`src/rtl/clk_lock_rst_seq_if.sv`:
```
// Status/control bundle of the MMCM lock reset sequencer.
// master drives lock flags, mask and clear; slave (the sequencer) returns resets and status.
interface clk_lock_rst_seq_if #(
  parameter int NUM_LOCK = 4,
  parameter int CNT_W    = 8
);
  logic [NUM_LOCK-1:0] locked_in;
  logic [NUM_LOCK-1:0] lock_mask;
  logic                clr_status;
  logic [NUM_LOCK-1:0] rst_n_out;
  logic                all_ready;
  logic [2:0]          state_out;
  logic [CNT_W-1:0]    lock_loss_cnt;
  logic [NUM_LOCK-1:0] loss_sticky;

  modport master (
    output locked_in, lock_mask, clr_status,
    input  rst_n_out, all_ready, state_out, lock_loss_cnt, loss_sticky
  );

  modport slave (
    input  locked_in, lock_mask, clr_status,
    output rst_n_out, all_ready, state_out, lock_loss_cnt, loss_sticky
  );
endinterface

```
`src/rtl/clk_lock_rst_seq.sv`:
```
// Reset sequencer: qualifies synchronised MMCM lock flags, then releases active-low
// domain resets bit 0 first with a fixed gap; any lock loss re-asserts all and holds off.
module clk_lock_rst_seq #(
  parameter int NUM_LOCK       = 4,
  parameter int SYNC_STAGES    = 2,
  parameter int STABLE_CYCLES  = 1024,
  parameter int RELEASE_GAP    = 16,
  parameter int HOLDOFF_CYCLES = 256,
  parameter int CNT_W          = 8
) (
  input  logic               adc_clk100m,
  input  logic               reset,
  clk_lock_rst_seq_if.slave  bus
);
  typedef enum logic [2:0] {
    WAIT_LOCK = 3'd0,
    STABLE    = 3'd1,
    RELEASE   = 3'd2,
    RUN       = 3'd3,
    HOLDOFF   = 3'd4
  } state_e;

  localparam int STAB_W = $clog2(STABLE_CYCLES + 1);
  localparam int GAP_W  = $clog2(RELEASE_GAP + 1);
  localparam int HOLD_W = $clog2(HOLDOFF_CYCLES + 1);

  logic [SYNC_STAGES-1:0][NUM_LOCK-1:0] sync_q, sync_d;
  state_e                               state_q, state_d;
  logic [STAB_W-1:0]                    stab_cnt_q, stab_cnt_d;
  logic [GAP_W-1:0]                     gap_cnt_q, gap_cnt_d;
  logic [HOLD_W-1:0]                    hold_cnt_q, hold_cnt_d;
  logic [NUM_LOCK-1:0]                  rst_n_q, rst_n_d;
  logic                                 all_ready_q, all_ready_d;
  logic [CNT_W-1:0]                     loss_cnt_q, loss_cnt_d;
  logic [NUM_LOCK-1:0]                  sticky_q, sticky_d;

  logic [NUM_LOCK-1:0] locked_sync;
  logic [NUM_LOCK-1:0] rst_n_next;
  logic                all_locked;
  logic                loss;

  assign locked_sync = sync_q[SYNC_STAGES-1];
  assign all_locked  = &(locked_sync | bus.lock_mask);
  // Thermometer step: shift in one more released domain above those already out of reset.
  assign rst_n_next  = NUM_LOCK'({rst_n_q, 1'b1});

  always_comb begin
    sync_d = {sync_q[SYNC_STAGES-2:0], bus.locked_in};
  end

  always_comb begin
    state_d     = state_q;
    stab_cnt_d  = stab_cnt_q;
    gap_cnt_d   = gap_cnt_q;
    hold_cnt_d  = hold_cnt_q;
    rst_n_d     = rst_n_q;
    all_ready_d = all_ready_q;
    loss_cnt_d  = bus.clr_status ? '0 : loss_cnt_q;
    sticky_d    = bus.clr_status ? '0 : sticky_q;
    loss        = 1'b0;

    case (state_q)
      WAIT_LOCK: begin
        rst_n_d     = '0;
        all_ready_d = 1'b0;
        if (all_locked) begin
          state_d    = STABLE;
          stab_cnt_d = '0;
        end
      end
      STABLE: begin
        if (!all_locked) begin
          state_d = WAIT_LOCK;
        end else if (stab_cnt_q == STAB_W'(STABLE_CYCLES - 1)) begin
          rst_n_d   = NUM_LOCK'(1);
          gap_cnt_d = '0;
          if (NUM_LOCK == 1) begin
            state_d     = RUN;
            all_ready_d = 1'b1;
          end else begin
            state_d = RELEASE;
          end
        end else begin
          stab_cnt_d = stab_cnt_q + 1'b1;
        end
      end
      RELEASE: begin
        if (!all_locked) begin
          loss = 1'b1;
        end else if (gap_cnt_q == GAP_W'(RELEASE_GAP - 1)) begin
          rst_n_d   = rst_n_next;
          gap_cnt_d = '0;
          if (&rst_n_next) begin
            state_d     = RUN;
            all_ready_d = 1'b1;
          end
        end else begin
          gap_cnt_d = gap_cnt_q + 1'b1;
        end
      end
      RUN: begin
        if (!all_locked) begin
          loss = 1'b1;
        end else begin
          rst_n_d     = '1;
          all_ready_d = 1'b1;
        end
      end
      HOLDOFF: begin
        if (hold_cnt_q == HOLD_W'(HOLDOFF_CYCLES - 1)) begin
          state_d = WAIT_LOCK;
        end else begin
          hold_cnt_d = hold_cnt_q + 1'b1;
        end
      end
      default: state_d = WAIT_LOCK;
    endcase

    // Loss is applied after the clear so a coincident clr_status leaves only this event.
    if (loss) begin
      state_d     = HOLDOFF;
      hold_cnt_d  = '0;
      rst_n_d     = '0;
      all_ready_d = 1'b0;
      if (loss_cnt_d != '1) loss_cnt_d = loss_cnt_d + 1'b1;
      sticky_d    = sticky_d | (~locked_sync & ~bus.lock_mask);
    end
  end

  always_ff @(posedge adc_clk100m) begin
    if (reset) begin
      sync_q      <= '0;
      state_q     <= WAIT_LOCK;
      stab_cnt_q  <= '0;
      gap_cnt_q   <= '0;
      hold_cnt_q  <= '0;
      rst_n_q     <= '0;
      all_ready_q <= 1'b0;
      loss_cnt_q  <= '0;
      sticky_q    <= '0;
    end else begin
      sync_q      <= sync_d;
      state_q     <= state_d;
      stab_cnt_q  <= stab_cnt_d;
      gap_cnt_q   <= gap_cnt_d;
      hold_cnt_q  <= hold_cnt_d;
      rst_n_q     <= rst_n_d;
      all_ready_q <= all_ready_d;
      loss_cnt_q  <= loss_cnt_d;
      sticky_q    <= sticky_d;
    end
  end

  assign bus.rst_n_out     = rst_n_q;
  assign bus.all_ready     = all_ready_q;
  assign bus.state_out     = state_q;
  assign bus.lock_loss_cnt = loss_cnt_q;
  assign bus.loss_sticky   = sticky_q;
endmodule

```
`src/flat_wrapper.sv`:
```
// flat-port wrapper written by rule: the top's interface ports become plain ports
module clk_lock_rst_seq_flat 
#(
  parameter int NUM_LOCK       = 4,
  parameter int SYNC_STAGES    = 2,
  parameter int STABLE_CYCLES  = 1024,
  parameter int RELEASE_GAP    = 16,
  parameter int HOLDOFF_CYCLES = 256,
  parameter int CNT_W          = 8
)
  (adc_clk100m, reset, bus_locked_in, bus_lock_mask, bus_clr_status, bus_rst_n_out, bus_all_ready, bus_state_out, bus_lock_loss_cnt, bus_loss_sticky);
  clk_lock_rst_seq_if #(.NUM_LOCK(NUM_LOCK), .CNT_W(CNT_W)) bus_i ();
  input  logic adc_clk100m;
  input  logic reset;
  input wire logic [$bits(bus_i.locked_in)-1:0] bus_locked_in;
  input wire logic [$bits(bus_i.lock_mask)-1:0] bus_lock_mask;
  input wire logic [$bits(bus_i.clr_status)-1:0] bus_clr_status;
  output wire logic [$bits(bus_i.rst_n_out)-1:0] bus_rst_n_out;
  output wire logic [$bits(bus_i.all_ready)-1:0] bus_all_ready;
  output wire logic [$bits(bus_i.state_out)-1:0] bus_state_out;
  output wire logic [$bits(bus_i.lock_loss_cnt)-1:0] bus_lock_loss_cnt;
  output wire logic [$bits(bus_i.loss_sticky)-1:0] bus_loss_sticky;
  assign bus_i.locked_in = bus_locked_in;
  assign bus_i.lock_mask = bus_lock_mask;
  assign bus_i.clr_status = bus_clr_status;
  assign bus_rst_n_out = bus_i.rst_n_out;
  assign bus_all_ready = bus_i.all_ready;
  assign bus_state_out = bus_i.state_out;
  assign bus_lock_loss_cnt = bus_i.lock_loss_cnt;
  assign bus_loss_sticky = bus_i.loss_sticky;
  clk_lock_rst_seq #(.NUM_LOCK(NUM_LOCK), .SYNC_STAGES(SYNC_STAGES), .STABLE_CYCLES(STABLE_CYCLES), .RELEASE_GAP(RELEASE_GAP), .HOLDOFF_CYCLES(HOLDOFF_CYCLES), .CNT_W(CNT_W)) u_core (.adc_clk100m(adc_clk100m), .reset(reset), .bus(bus_i));
endmodule
```
`config.mk`:
```
export PLATFORM = ihp-sg13g2
export DESIGN_NAME = clk_lock_rst_seq_flat
export DESIGN_NICKNAME = d
export VERILOG_FILES = /design/src/rtl/clk_lock_rst_seq_if.sv /design/src/rtl/clk_lock_rst_seq.sv /design/src/flat_wrapper.sv
export SDC_FILE = /design/constraint.sdc
export NUM_CORES = 1
export LEC_CHECK = 0
export ABC_AREA = 1
export BUFFER_PORTS_ARGS = -buffer_cell sg13g2_buf_2
export CAP_MARGIN = 25
export CORE_MARGIN = 20
export CORE_UTILIZATION = 52
export DETAILED_ROUTE_END_ITERATION = 8
export MAX_ROUTING_LAYER = Metal4
export PLACE_DENSITY_LB_ADDON = 0.25
export SYNTH_ARGS = -nofsm -noshare
export SYNTH_HDL_FRONTEND = slang
export SYNTH_SLANG_ARGS = --single-unit
export TNS_END_PERCENT = 5
```
`constraint.sdc`:
```
create_clock -name adc_clk100m -period 1.5 [get_ports adc_clk100m]
set_clock_uncertainty 0.1 [all_clocks]
set_input_delay 0.225 -clock adc_clk100m [delete_from_list [all_inputs] [get_ports adc_clk100m]]
set_output_delay 0.225 -clock adc_clk100m [all_outputs]
set_load 0.005 [all_outputs]
```
`ihp-sg13g2_excerpts/config.mk`:
```
# Excerpt of ihp-sg13g2/config.mk
# A value set with ?= is a default, which the design's own settings replace.
export DONT_USE_CELLS += \
sg13g2_lgcp_1 \
sg13g2_sighold \
sg13g2_slgcp_1 \
sg13g2_dfrbp_2
export IO_PLACER_V ?= Metal2
export IO_PLACER_H ?= Metal3
export MIN_ROUTING_LAYER    ?= Metal2
export MAX_ROUTING_LAYER    ?= Metal5
```
`ihp-sg13g2_excerpts/tech.lef`:
```
# Excerpt of ihp-sg13g2/lef/sg13g2_tech.lef
LAYER Metal1
  TYPE ROUTING ;
  DIRECTION HORIZONTAL ;
  PITCH 0.42 ;
  WIDTH 0.16 ;
END Metal1
LAYER Metal2
  TYPE ROUTING ;
  DIRECTION VERTICAL ;
  PITCH 0.48 ;
  WIDTH 0.20 ;
END Metal2
LAYER Metal3
  TYPE ROUTING ;
  DIRECTION HORIZONTAL ;
  PITCH 0.42 ;
  WIDTH 0.20 ;
END Metal3
LAYER Metal4
  TYPE ROUTING ;
  DIRECTION VERTICAL ;
  PITCH 0.48 ;
  WIDTH 0.20 ;
END Metal4
LAYER Metal5
  TYPE ROUTING ;
  DIRECTION HORIZONTAL ;
  PITCH 0.42 ;
  WIDTH 0.20 ;
END Metal5
# Excerpt of ihp-sg13g2/lef/sg13g2_stdcell.lef
SITE CoreSite
  CLASS CORE ;
  SIZE 0.48 BY 3.78 ;
END CoreSite
```
`ihp-sg13g2_excerpts/setRC.tcl`:
```
# Excerpt of ihp-sg13g2/setRC.tcl
# kohm/um and pF/um, for estimates until the routed wires are extracted.
set_layer_rc -layer Metal2 -resistance 2.53519E-03 -capacitance 1.69121E-04
set_layer_rc -layer Metal3 -resistance 1.54329E-03 -capacitance 1.82832E-04
set_layer_rc -layer Metal4 -resistance 6.31424E-04 -capacitance 1.66454E-04
set_layer_rc -layer Metal5 -resistance 6.84051E-04 -capacitance 8.57431E-05
set_wire_rc -signal -resistance 2.07259E-03 -capacitance 1.73072E-04
set_wire_rc -clock -resistance 2.48603E-03 -capacitance 1.44812E-04
```
`ihp-sg13g2_excerpts/cells.lib`:
```
/* Parts of the Liberty data used for synthesis and timing (excerpt, values as in the source).
   Cells: for some kinds of gate, the type with the most instances after synthesis of the first run.
   Some cells of the worst setup path after layout of the first run are included. Delay tables are
   given for some arcs of that path, cut to the rows and columns near its slews and loads. Of an
   arc's conditions, only those that set its delay on the path are kept. Further tables are
   examples, with their first few index points only. Everything else is left out. */
/* ihp-sg13g2/lib/sg13g2_stdcell_typ_1p20V_25C.lib */
library (sg13g2_stdcell_typ_1p20V_25C) {
  delay_model : table_lookup;
  capacitive_load_unit (1,pf);
  leakage_power_unit : "1pW";
  time_unit : "1ns";
  voltage_unit : "1V";
  input_threshold_pct_fall : 50;
  input_threshold_pct_rise : 50;
  nom_temperature : 25;
  nom_voltage : 1.2;
  output_threshold_pct_fall : 50;
  output_threshold_pct_rise : 50;
  slew_lower_threshold_pct_fall : 20;
  slew_lower_threshold_pct_rise : 20;
  slew_upper_threshold_pct_fall : 80;
  slew_upper_threshold_pct_rise : 80;
  operating_conditions (sg13g2_stdcell_typ_1p20V_25C) {
    process : 1;
    temperature : 25;
    voltage : 1.2;
  }
  power_lut_template (POWER_7x7ds1) {
    variable_1 : input_transition_time;
    variable_2 : total_output_net_capacitance;
  }
  lu_table_template (TIMING_DELAY_7x7ds1) {
    variable_1 : input_net_transition;
    variable_2 : total_output_net_capacitance;
  }
  power_lut_template (passive_POWER_7x1ds1) {
    variable_1 : input_transition_time;
  }
  cell (sg13g2_buf_2) {
    area : 9.072;
    pin (X) {
      direction : "output";
      function : "A";
      max_capacitance : 0.6;
      timing () {
        related_pin : "A";
        timing_sense : positive_unate;
        timing_type : combinational;
        cell_fall (TIMING_DELAY_7x7ds1) {
          index_1 ("0.0186, 0.0966");
          index_2 ("0.001, 0.0468, 0.078");
          values ( \
            "0.0610477, 0.122568, 0.157706", \
            "0.0973287, 0.160149, 0.195372" \
          );
        }
      }
    }
    pin (A) {
      direction : "input";
      capacitance : 0.00261926;
    }
  }
  cell (sg13g2_dfrbpq_1) {
    area : 48.9888;
    cell_leakage_power : 510.516;
    pin (Q) {
      direction : "output";
      function : "IQ";
      max_capacitance : 0.3;
    }
    pin (CLK) {
      direction : "input";
      capacitance : 0.00276968;
      internal_power () {
        rise_power (passive_POWER_7x1ds1) {
          index_1 ("0.0186, 0.0966, 0.174");
          values ( \
            "0.0110468, 0.0106605, 0.0106869" \
          );
        }
      }
    }
    pin (D) {
      direction : "input";
      capacitance : 0.00141962;
    }
    pin (RESET_B) {
      direction : "input";
      capacitance : 0.00508666;
    }
    ff (IQ,IQN) {
      clear : "RESET_B'";
      clocked_on : "CLK";
      next_state : "D";
    }
  }
  cell (sg13g2_dfrbpq_2) {
    area : 50.8032;
    pin (Q) {
      direction : "output";
      function : "IQ";
      max_capacitance : 0.6;
      timing () {
        related_pin : "CLK";
        timing_sense : non_unate;
        timing_type : rising_edge;
        cell_rise (TIMING_DELAY_7x7ds1) {
          index_1 ("0.0186, 0.0966");
          index_2 ("0.001, 0.0468");
          values ( \
            "0.167479, 0.239245", \
            "0.205028, 0.276785" \
          );
        }
      }
    }
    pin (CLK) {
      direction : "input";
      capacitance : 0.00277906;
    }
    pin (D) {
      direction : "input";
      capacitance : 0.00142328;
    }
    pin (RESET_B) {
      direction : "input";
      capacitance : 0.00513072;
    }
    ff (IQ,IQN) {
      clear : "RESET_B'";
      clocked_on : "CLK";
      next_state : "D";
    }
  }
  cell (sg13g2_inv_1) {
    area : 5.4432;
    cell_leakage_power : 63.0032;
    pin (Y) {
      direction : "output";
      function : "!(A)";
      max_capacitance : 0.3;
    }
    pin (A) {
      direction : "input";
      capacitance : 0.00286745;
    }
  }
  cell (sg13g2_nand2_2) {
    area : 10.8864;
    pin (Y) {
      direction : "output";
      function : "!(A*B)";
      max_capacitance : 0.6;
      timing () {
        related_pin : "A";
        timing_sense : negative_unate;
        timing_type : combinational;
        cell_fall (TIMING_DELAY_7x7ds1) {
          index_1 ("0.0186, 0.0966");
          index_2 ("0.001, 0.0468");
          values ( \
            "0.027759, 0.128487", \
            "0.0486642, 0.169885" \
          );
        }
      }
    }
    pin (A) {
      direction : "input";
      capacitance : 0.00559162;
    }
    pin (B) {
      direction : "input";
      capacitance : 0.00571313;
    }
  }
  cell (sg13g2_nor2_1) {
    area : 7.2576;
    cell_leakage_power : 82.9235;
    pin (Y) {
      direction : "output";
      function : "!(A+B)";
      max_capacitance : 0.3;
      timing () {
        related_pin : "B";
        timing_sense : negative_unate;
        timing_type : combinational;
        cell_rise (TIMING_DELAY_7x7ds1) {
          index_1 ("0.0186, 0.0966, 0.174");
          index_2 ("0.001, 0.0234");
          values ( \
            "0.0354437, 0.167884", \
            "0.0583183, 0.203188", \
            "0.0706742, 0.236449" \
          );
        }
      }
      internal_power () {
        related_pin : "B";
        rise_power (POWER_7x7ds1) {
          index_1 ("0.0186, 0.0966, 0.174");
          index_2 ("0.001, 0.0234");
          values ( \
            "0.00214703, 0.00254861", \
            "0.00206685, 0.00230515", \
            "0.00221496, 0.00228389" \
          );
        }
      }
    }
    pin (A) {
      direction : "input";
      capacitance : 0.00304068;
    }
    pin (B) {
      direction : "input";
      capacitance : 0.00291906;
    }
  }
  cell (sg13g2_o21ai_1) {
    area : 9.072;
    pin (Y) {
      direction : "output";
      function : "!((A1+A2)*B1)";
      max_capacitance : 0.3;
      timing () {
        related_pin : "B1";
        timing_sense : negative_unate;
        timing_type : combinational;
        when : "(!A1 * A2)";
        cell_rise (TIMING_DELAY_7x7ds1) {
          index_1 ("0.0186, 0.0966");
          index_2 ("0.001, 0.0234, 0.039");
          values ( \
            "0.0262113, 0.103863, 0.156151", \
            "0.049992, 0.147256, 0.200681" \
          );
        }
      }
    }
    pin (A1) {
      direction : "input";
      capacitance : 0.00337155;
    }
    pin (A2) {
      direction : "input";
      capacitance : 0.0033406;
    }
    pin (B1) {
      direction : "input";
      capacitance : 0.00320963;
    }
  }
}
```
After elaboration in Yosys (flattened, before gate mapping). Index checks and enable logic that the tools add are counted. Widths: inputs -> output; s select.

Flip-flop bits (word level): 53. Logic and storage cells: 99. Input bits: 11. Output and inout bits: 20.

$add $sub $neg: 4. Bitwise gates (word level): 7. Equality and inequality tests: 25. Multiplexer cells: 36. Reduce and logical (&&, ||, !) cells: 16.

Operator list (count): $mux 11 (3); $mux 4 (7); $mux 3 (8); $mux 8 (3); $pmux 11 s2 (1); $mux 5 (4); $ne 2x1->1 const B (9); $pmux 4 s4 (1); $ne 3x1->1 const B (5); $pmux 3 s5 (1); $reduce_and 7->1 (2); $reduce_and 4->1 (3); $add 11x1->11 const B (1); $eq 11x10->1 const B (1); $pmux 5 s2 (1); $add 9x1->9 const B (1); $eq 9x8->1 const B (1); $add 8x1->8 const B (1); $ne 8x8->1 const B (1); $not 4->4 (2); $or 4x4->4 (2); $eq 3x2->1 const B (2); $mux 1 (6); $reduce_and 6->1 (1); other kinds (18) (21).

Logic depth before layout (Yosys ltp). Gate-level depths: netlist of the first run.

Word-level depth: 6. Gate-level depth with buffers: 10. Mapped depth without buffers: 10.

Worst setup path after synthesis of the first run. No wires, ideal clock.

Kind: flip-flop to flip-flop. From: register u_core.stab_cnt_q[0]. To: register u_core.stab_cnt_q[2]. Path slack: 0.107 ns. Clock period less this slack: 1.393 ns. Path buffers: 1. Required time: 1.279 ns. Setup time: 0.121 ns. Stages on the path, launching flop included: 11. Arrival: 1.171 ns. Path through: dfrbpq_1 nand2_2 nor3_2 nand3_1 nor3_2 nand3_1 nand2_2 nand2_2 buf_8 o21ai_1 nor2b_1.

Longest elaborated chain between the ends: 4. Elaborated cells between the ends (all ways): 7. Classes of those cells: add/sub: 1; eq/ne: 2; mux: 3; reduce/logical: 1.

RTL lines: start: declaration (RTL line clk_lock_rst_seq.sv:29) `logic [STAB_W-1:0] stab_cnt_q, stab_cnt_d;`; start signal: assignment (RTL line clk_lock_rst_seq.sv:144) `stab_cnt_q <= stab_cnt_d;`; $add 11x1->11 (RTL line clk_lock_rst_seq.sv:84) `stab_cnt_d = stab_cnt_q + 1'b1;`; $mux 11 (RTL line clk_lock_rst_seq.sv:74) `end else if (stab_cnt_q == STAB_W'(STABLE_CYCLES - 1)) begin`; $mux 11 (RTL line clk_lock_rst_seq.sv:72) `if (!all_locked) begin`; $pmux 11 s2 (RTL line clk_lock_rst_seq.sv:62) `case (state_q)`.

Several ways; a longest one is shown, not always the timed one. The select of a mux whose other input is x is not followed. A chain may end at the register's enable or synchronous reset.

Worst setup path after layout of the first run.
From: register u_core.stab_cnt_q[0]. To: register u_core.stab_cnt_q[10].

The elaborated chain is that of the path after synthesis.

Use of the excerpt's cells after synthesis of the first run.
Cells by type: nor2_1 (count 60, total area 435.5 sq um); dfrbpq_1 (count 53, total area 2596.4 sq um); inv_1 (count 37, total area 201.4 sq um); o21ai_1 (count 15, total area 136.1 sq um); nand2_2 (count 4, total area 43.5 sq um); types not in the excerpt (19) (count 144, total area 1315.2 sq um); all cells (count 313, total area 4728.1 sq um).

Worst setup path after layout of the first run, arc by arc. Loads are pin plus wire capacitance. Wire resistance can move a delay away from a plain table lookup.

Kind: flip-flop to flip-flop. Clock arrival at the launching flip-flop: 0.2346 ns.

Arc by arc: dfrbpq_2 (pins CLK to Q, edge in and out rise to rise, wire delay to the input 0.0000 ns, input transition 0.0532 ns, output load 0.0097 pF, arc delay 0.1977 ns, arrival at the output 0.4324 ns); nand2_2 (pins B to Y, edge in and out rise to fall, wire delay to the input 0.0001 ns, input transition 0.0342 ns, output load 0.0118 pF, arc delay 0.0623 ns, arrival at the output 0.4947 ns); nor3_2 (pins B to Y, edge in and out fall to rise, wire delay to the input 0.0001 ns, input transition 0.0485 ns, output load 0.0113 pF, arc delay 0.1206 ns, arrival at the output 0.6153 ns); nand3_1 (pins A to Y, edge in and out rise to fall, wire delay to the input 0.0002 ns, input transition 0.1048 ns, output load 0.0097 pF, arc delay 0.1294 ns, arrival at the output 0.7449 ns); nor3_2 (pins B to Y, edge in and out fall to rise, wire delay to the input 0.0001 ns, input transition 0.1106 ns, output load 0.0082 pF, arc delay 0.1250 ns, arrival at the output 0.8701 ns); nand3_1 (pins A to Y, edge in and out rise to fall, wire delay to the input 0.0001 ns, input transition 0.0932 ns, output load 0.0150 pF, arc delay 0.1603 ns, arrival at the output 1.0304 ns); nand2_2 (pins A to Y, edge in and out fall to rise, wire delay to the input 0.0002 ns, input transition 0.1490 ns, output load 0.0147 pF, arc delay 0.0771 ns, arrival at the output 1.1077 ns); nand2_2 (pins A to Y, edge in and out rise to fall, wire delay to the input 0.0001 ns, input transition 0.0606 ns, output load 0.0169 pF, arc delay 0.0776 ns, arrival at the output 1.1854 ns); buf_2 (pins A to X, edge in and out fall to fall, wire delay to the input 0.0002 ns, input transition 0.0660 ns, output load 0.0263 pF, arc delay 0.1174 ns, arrival at the output 1.3030 ns); o21ai_1 (pins B1 to Y, edge in and out fall to rise, wire delay to the input 0.0002 ns, input transition 0.0528 ns, output load 0.0075 pF, arc delay 0.0617 ns, arrival at the output 1.3648 ns); nand2_1 (pins A to Y, edge in and out rise to fall, wire delay to the input 0.0000 ns, input transition 0.1076 ns, output load 0.0032 pF, arc delay 0.0660 ns, arrival at the output 1.4308 ns); nor2_1 (pins B to Y, edge in and out fall to rise, wire delay to the input 0.0000 ns, input transition 0.0461 ns, output load 0.0022 pF, arc delay 0.0511 ns, arrival at the output 1.4820 ns).

Arrival: 1.4820 ns. Required time: 1.5108 ns. Path slack: 0.0288 ns.

==> results.yml, run 1 <==
worst_setup_path:
  cp_num_buf_inv: 1
  path_cells: "nand2_2, nor3_2, nand3_1, nor3_2, nand3_1, nand2_2, nand2_2, buf_2, o21ai_1, nand2_1, nor2_1"
  critPathRequiredTime_ns: 1.51
  path_class: "reg2reg"
  rr_startpoint: "u_core.stab_cnt_q[0]"
  crit_arrival_ns: 1.48
  end_kind: "flop"
  crit_start: "u_core.stab_cnt_q[0]"
  crit_family: "simple AND/OR/NAND/NOR gates"
  startpoint_type: "flop"
  cp_slowest_cell: "dfrbpq_2"
  cp_common_cell: "nand2_2"
  slowest_delay_ns: 0.20
  crit_fanout: 6
timing:
  slew_violations: 0
  hold_violations: 0
  relSlewSlack: 0.923
  period_needed_ns: 1.47
  fin_crit_sh: 0.981
  max_freq_mhz: 680
  rsz0062_at_grt: "yes"
  drv_fanout: 0
  setup_violations: 0
  setup_tns_ns: 0
  worstMarginPinSlew_ns: 0.192
die:
  tap_cells: 0
  die_h_um: 135
  rows: 24
  core_um2: 8620
  die-area_um2: 18300
  die_w_um: 135
  initial_core_util: 0.548
  io_pins: 31
pwr:
  power.density_nw_per_um2: 579
  p_leak_nw: 195
  fin_total_pwr_w: 0.00335
  ir_worst_vdd_mv: 6.03
clocking:
  cts_max_path_buffers: 2
  hold_buffers: 0
  htree_levels: 3
  clock-sinks: 53
  cts.clk_slew.worst_paths_ns: 0.05
  cts_tree: "built"
  clk_latency_ns: 0.23
  numCtsBuffers: 9
  root_buffer: "buf_4"
yosys:
  syn_area_um2: 4730
  ys_warn_count: 1
  ys.flop_type: "dfrbpq_1"
  postSynthAreaPerCell_um2: 15.1
  synth_cells: 313
  ys_ff_latch: 53
  ys_types: 24
  synth-seq-area-share: 0.549
global_route:
  globalRouteOverflowTotal: 0
  grt_pass1_wl_um: 13000
  antenna_found_initial: 0
  grtUsageTotal: 0.0877
  grt_pass1_vias: 2313
  grt_start_max_net_pins: 9
finish:
  syn2layout_area_growth_pct: 22.3
  drive_gt1_frac: 0.139
  diodes: 0
  multiInputGateArea_um2: 1890
  seqCellArea_um2: 2600
  fillCellCount: 460
  layout_common_cells: "nor2_1, tiehi, dfrbpq_1"
  nNetsFinal: 448
  mostFrequentLayoutCell: "nor2_1"
route:
  drc: 0
  drtIter0Drc: 172
  post_drt_via_cell_ratio: 5.14
  route.vias.total: 2252
  ant_nets: 0
  dr.pass1.iters: 4
  wl_per_cell_um: 18.4
  wirelength_um: 8080
place:
  place.detailed.hpwl_um: 6400
  portBuffers: 30
  gp_congestion: 0.625
min_path:
  min_from: "bus_locked_in[3]"
  holdCritPathClass: "in2reg"
flow_run:
  max-cap-violations: 0
run_status:
  outcome: "finished, final reports clean"
[power by group]
group / internal [W] / switching [W]
registers: 0.00208 / 0.0000554
logic: 0.000262 / 0.000425
clock network: 0.000227 / 0.000295
[stage by stage]
step	cells	util	setup WS (ns)	cell area (um^2)	hold slack, ns
3_5_place_dp	417	0.640	0.00306	5520	0.151
4_1_cts	435	0.663	0.0204	5710	0.0320
2_1_floorplan	365	-	0.107	5110	0.146
5_1_grt	438	0.671	-0.0652	5780	0.0182
3_3_place_gp	417	0.640	0.00596	5520	0.148
6_report	438	0.671	0.0288	5780	0.0411
[synthesized netlist by cell type (all sizes together) (4+ instances only)]
| cell type | number | area share |
|---|---|---|
| nor2 | 61 | 0.094 |
| dfrbpq | 53 | 0.55 |
| inv | 38 | 0.044 |
| nand2 | 34 | 0.055 |
| a21oi | 30 | 0.058 |
| nor3 | 24 | 0.051 |
| nor2b | 18 | 0.035 |
| o21ai | 15 | 0.029 |
| nand3 | 14 | 0.027 |
| a22oi | 7 | 0.016 |
| buf | 6 | 0.013 |
| nand4 | 4 | 0.0092 |
[cells by family (layout without fill, tap and decap cells)]
logic type / after synthesis / after routing / synth area share
and+or+nand+nor: 160 / 160 / 0.281
other: 1 / 53 / 0.00154
xor gates and xnor gates: 1 / 1 / 0.00307
AOI/OAI and AO/OA: 54 / 54 / 0.108
DFF: 53 / 53 / 0.549
buffers and inverters: 44 / 117 / 0.0568
[state kept, by name, summed over array words and instances, names as in the netlist]
signal                    count
u_core.stab_cnt_q            11
u_core.bus.loss_sticky        4
u_core.hold_cnt_q             9
u_core.bus.rst_n_out          4
u_core.bus.all_ready          1
u_core.bus.lock_loss_cnt      8
u_core.gap_cnt_q              5
u_core.bus.state_out          3
u_core.locked_sync            4
u_core.sync_d                 4
[final cells by class]
| type | instances | share of cell area |
|---|---|---|
| clock buffer | 9 | 0.0226 |
| tie | 53 | 0.0665 |
| multi-input combinational | 215 | 0.326 |
| sequential | 53 | 0.450 |
| timing repair buffer | 67 | 0.0954 |
| clock inverter | 3 | 0.00282 |
| inverter | 38 | 0.0364 |
[worst paths after layout]
check | slack [ns] | to | cells past startpoint
max | 0.03 | u_core.stab_cnt_q[10] | 11
min | 0.04 | u_core.sync_d[7] | 2
max reg2reg | 0.03 | u_core.stab_cnt_q[10] | 11
min reg2reg | 0.16 | u_core.locked_sync[3] | 1
[layer usage]
layer | wire length [um] | GRT usage
Metal3 | 3330 | 0.0977
Metal4 | 200 | 0.00105
Metal5 | 0 | -
Metal2 | 4540 | 0.161
[repair_timing]
item                                    4_1_cts  5_1_grt
gates resized for setup                       1       11
pin swaps                                     2        6
setup buffers                                 6        4
endpoints found under the setup margin        3       27
cloned                                        0        0
Note: power is estimated with default switching activity, not from simulation.
==> inputs of run 2 (changes only) <==
--- a/config.mk
+++ b/config.mk
@@ -13,6 +13,7 @@
 export DETAILED_ROUTE_END_ITERATION = 8
 export MAX_ROUTING_LAYER = Metal4
 export PLACE_DENSITY_LB_ADDON = 0.25
+export REMOVE_ABC_BUFFERS = 1
 export SYNTH_ARGS = -nofsm -noshare
 export SYNTH_HDL_FRONTEND = slang
 export SYNTH_SLANG_ARGS = --single-unit
==> run 2 against run 1 <==
  * The flow now finishes with violations (setup timing)
  * Highest routed layer unchanged
  * Cell area shrank 0.16%
  * Setup slack worse by 0.048 ns
  * Critical endpoint is now u_core.stab_cnt_q[9]
  * Critical path depth did not move
==> results.yml, run 2 (synthesis gave the netlist of run 1 again) <==
route:
  drc: 0
  post_drt_via_cell_ratio: 5.17
  wirelength_um: 7940
  wl_metal4_um: 173
  dr.pass1.iters: 4
  wl_per_cell_um: 18.3
  metal2_length_um: 4600
  drtIter0Drc: 133
  ant_nets: 0
  routed-wl-metal3_um: 3160
  route.vias.total: 2250
die:
  die_h_um: 135
  initial_core_util: 0.548
  rows: 24
  tap_cells: 0
  die_w_um: 135
  core_um2: 8620
  die-area_um2: 18300
  io_pins: 31
worst_setup_path:
  crit_fanout: 4
  crit_arrival_ns: 1.53
  path_class: "reg2reg"
  end_kind: "flop"
  ff2ff_path_depth: 11
  critPathRequiredTime_ns: 1.51
  startpoint_type: "flop"
timing:
  worst_slack_ns: -0.0188
  slew_violations: 0
  setup_violations: 3
  max_freq_mhz: 658
  fin_crit_sh: 1.01
  period_needed_ns: 1.52
  rsz0062_at_grt: "yes"
  worstMarginPinSlew_ns: 0.189
  relSlewSlack: 0.925
  hold_violations: 0
  drv_fanout: 0
pwr:
  p_leak_nw: 201
  power.density_nw_per_um2: 582
  ir_worst_vdd_mv: 8.38
global_route:
  grt_pass1_vias: 2287
  antenna_found_initial: 0
  grt_start_max_net_pins: 9
  globalRouteOverflowTotal: 0
  grtUsageTotal: 0.0879
  grt_pass1_wl_um: 13000
finish:
  mostFrequentLayoutCell: "nor2_1"
  regMostFlops: "u_core.stab_cnt_q"
  drive_gt1_frac: 0.136
  diodes: 0
  nNetsFinal: 445
  syn2layout_area_growth_pct: 22.1
  largest_reg_flops: 11
  instances_no_fill: 435
  fillCellCount: 434
  layout_common_cells: "nor2_1, tiehi, dfrbpq_1"
clocking:
  clock-sinks: 53
  cts_max_path_buffers: 2
  root_buffer: "buf_4"
  numCtsBuffers: 9
  hold_buffers: 0
  cts_tree: "built"
  clk_latency_ns: 0.23
  cts.clk_slew.worst_paths_ns: 0.05
  htree_levels: 3
min_path:
  worstHoldPathCells: 2
  holdCritPathClass: "in2reg"
flow_run:
  max-cap-violations: 0
run_status:
  violations: "setup timing"
  outcome: "finished, violations left"
place:
  dp.cells: 415
  portBuffers: 30
  pre_cts_ws_ns: 0.00424
  place.detailed.hpwl_um: 6340
  gp_congestion: 0.617
run 2: changes by cell type in the layout (fill, tap and decap cells not counted), sizes merged:
cell / delta
buf: -3
run 2: metrics by stage:
step / TNS (ns) / util / total power (W) / hold WS, ns / cell area [um^2]
global placement: 0 / 0.640 / 0.00281 / 0.148 / 5510
finish: -0.0380 / 0.670 / 0.00336 / 0.0458 / 5770
global route: -2.34 / 0.670 / 0.00351 / 0.0263 / 5770
floorplan: 0 / - / 0.00256 / 0.143 / 5050
detailed placement: 0 / 0.640 / 0.00283 / 0.152 / 5510
CTS: 0 / 0.657 / 0.00333 / 0.0346 / 5660
run 2: where the power goes:
group          switching, W  internal (W)
clock network      0.000287      0.000227
registers         0.0000535       0.00208
logic              0.000435      0.000273
run 2: area by class of cell:
class,count,area (um^2),share of cell area
clock buffer,9,131,0.0226
multi-input combinational,215,1880,0.325
tie,53,385,0.0666
clock inverter,3,16.3,0.00283
timing repair buffer,64,555,0.0962
inverter,38,209,0.0361
sequential,53,2600,0.450
run 2: critical path, stage by stage (launching register included):
cell and delay, ns:
dfrbpq_2 0.19, nand2_2 0.06, nor3_2 0.12, nand3_1 0.15, nor3_2 0.12, nand3_1 0.17
nand2_2 0.08, nand2_2 0.11, buf_2 0.11, o21ai_1 0.06, nand2_1 0.07, nor2_1 0.06
run 2: final timing paths:
kind                   startpoint               endpoint  slack [ns]
max          u_core.stab_cnt_q[0]   u_core.stab_cnt_q[9]       -0.02
min              bus_locked_in[0]       u_core.sync_d[4]        0.05
max reg2reg  u_core.stab_cnt_q[0]   u_core.stab_cnt_q[9]       -0.02
min reg2reg      u_core.sync_d[7]  u_core.locked_sync[3]        0.16
run 2: timing repair:
item,in CTS,in global routing
resized for setup,0,12
setup buffers,0,8
endpoints found under the setup margin,0,25
run 2: layer usage:
layer   GRT usage  vias up  part of all wire
Metal2      0.169      962              0.58
Metal4   0.000785        0             0.022
Metal1          -     1257                 -
Metal3     0.0920       31              0.40
Metal5          -        -                 0
==> inputs of run 3 (changes only) <==
--- a/config.mk
+++ b/config.mk
@@ -8,7 +8,7 @@
 export ABC_AREA = 1
 export BUFFER_PORTS_ARGS = -buffer_cell sg13g2_buf_2
 export CAP_MARGIN = 25
-export CORE_MARGIN = 20
+export CORE_MARGIN = 22
 export CORE_UTILIZATION = 52
 export DETAILED_ROUTE_END_ITERATION = 8
 export MAX_ROUTING_LAYER = Metal4
==> run 3 against run 2 <==
  * Largest power group unchanged
  * Highest routed layer unchanged
  * Power fell by 1.2%
  * The run now ends clean
  * Via count rose by 0.71%
  * Sequential share of layout area rose by 0.66 points
  * Clock power rose by 1%
  * First-iteration DRC count fell by 32%
  * Worst hold slack got worse by 0.0062 ns
  * Largest cell class unchanged
  * Die area rose by 6.0%
  * Setup slack improved by 0.048 ns
  * Cell area fell by 1.4%
==> results.yml, run 3 (synthesis gave the netlist of run 1 again) <==
route:
  wirelength_um: 7800
  drc: 0
  route.vias.total: 2266
  wl_metal4_um: 189
  routed-wl-metal3_um: 3060
  dr.pass1.iters: 4
  drtIter0Drc: 91
  wl_per_cell_um: 18.2
  post_drt_via_cell_ratio: 5.29
  ant_nets: 0
  metal2_length_um: 4550
timing:
  fin_crit_sh: 0.981
  setup_violations: 0
  drv_fanout: 0
  worstMarginPinSlew_ns: 0.197
  period_needed_ns: 1.47
  max_freq_mhz: 680
  hold_violations: 0
  relSlewSlack: 0.921
  rsz0062_at_grt: "yes"
  setup_tns_ns: 0
  slew_violations: 0
  whs_ns: 0.0396
clocking:
  cts_max_path_buffers: 2
  root_buffer: "buf_4"
  clk_latency_ns: 0.23
  clock-sinks: 53
  htree_levels: 3
  cts.clk_slew.worst_paths_ns: 0.05
  cts_tree: "built"
  hold_buffers: 0
  numCtsBuffers: 9
place:
  placed_area_um2: 5510
  place.detailed.hpwl_um: 6330
  portBuffers: 30
  gp_congestion: 0.610
pwr:
  ir_worst_vdd_mv: 5.12
  p_leak_nw: 222
  power.density_nw_per_um2: 582
worst_setup_path:
  critPathRequiredTime_ns: 1.52
  crit_fanout: 6
  end_kind: "flop"
  path_class: "reg2reg"
  rr_startpoint: "u_core.stab_cnt_q[0]"
  ff2ff_path_depth: 10
  crit_start: "u_core.stab_cnt_q[0]"
  crit_arrival_ns: 1.49
  startpoint_type: "flop"
finish:
  largest_reg_flops: 11
  mostFrequentLayoutCell: "nor2_1"
  layout_common_cells: "nor2_1, tiehi, dfrbpq_1"
  nNetsFinal: 438
  fin_area_um2: 5690
  diodes: 0
  drive_gt1_frac: 0.133
  syn2layout_area_growth_pct: 20.4
  utilization: 0.634
  regMostFlops: "u_core.stab_cnt_q"
run_status:
  outcome: "finished, final reports clean"
die:
  rows: 25
  tap_cells: 0
  core_um2: 8980
  die_w_um: 139
  die_h_um: 139
  io_pins: 31
  initial_core_util: 0.526
  die-area_um2: 19400
global_route:
  grt_pass1_wl_um: 13100
  grtUsageTotal: 0.0813
  globalRouteOverflowTotal: 0
  grt_start_max_net_pins: 9
  antenna_found_initial: 0
  grt_pass1_vias: 2280
min_path:
  worstHoldPathCells: 2
  min_from: "bus_locked_in[0]"
  holdCritPathClass: "in2reg"
flow_run:
  max-cap-violations: 0
==> run 3: changes by cell type in the layout (fill, tap and decap cells not counted), moves of 2 or more <==
cell	change
buf_1	-6
nand2_1	+2
buf_4	+2
buf_8	-2
nand2_2	-2
==> run 3: metal layers <==
metal	part of all wire	vias up	track usage
Metal5	0	-	-
Metal4	0.024	0	0
Metal1	-	1240	-
Metal3	0.39	33	0.0832
Metal2	0.58	993	0.160
==> run 3: area by class of cell <==
| cell class | instances | area, um^2 |
|---|---|---|
| Fill cell | 488 | 3290 |
| Sequential cell | 53 | 2600 |
| Multi-Input combinational cell | 215 | 1870 |
| Timing Repair Buffer | 57 | 484 |
| Tie cell | 53 | 385 |
| Inverter | 38 | 209 |
| Clock buffer | 9 | 131 |
| Clock inverter | 3 | 16.3 |
==> run 3: worst paths after layout <==
path | end | slack (ns)
worst max-delay path | u_core.bus.state_out[1] | 0.03
worst min-delay path | u_core.sync_d[4] | 0.04
worst max register to register | u_core.bus.state_out[1] | 0.03
worst min register to register | u_core.locked_sync[3] | 0.16
==> run 3: where the power goes <==
part | switching [W] | total, W | internal (W)
logic | 0.000405 | 0.000658 | 0.000253
registers | 0.0000542 | 0.00214 | 0.00208
clock network | 0.000294 | 0.000522 | 0.000227
==> run 3: stage by stage <==
| stage | total power (W) | setup WS (ns) | std cells |
|---|---|---|---|
| final | 0.00332 | 0.0288 | 428 |
| after global routing | 0.00347 | -0.0771 | 428 |
| after CTS | 0.00333 | -0.00967 | 428 |
| after detailed placement | 0.00281 | -0.0203 | 415 |
| after global placement | 0.00280 | -0.00950 | 415 |
| after floorplan | 0.00256 | 0.0990 | 359 |
==> run 3: worst max-delay path: stages (launching register included) <==
cell and delay, ns:
dfrbpq_2 0.21, nand2_2 0.07, nor3_2 0.10, nand3_1 0.15, nor3_2 0.11, nand3_1 0.17
nand2_2 0.07, buf_2 0.11, nand3_1 0.11, nor3_1 0.11, nor2_1 0.05
==> run 3: timing repair <==
action,CTS,global route
hold endpoints to repair,0,0
pin swaps,1,2
resized for setup,3,8
setup buffers,1,0
endpoints found under the setup margin,13,22
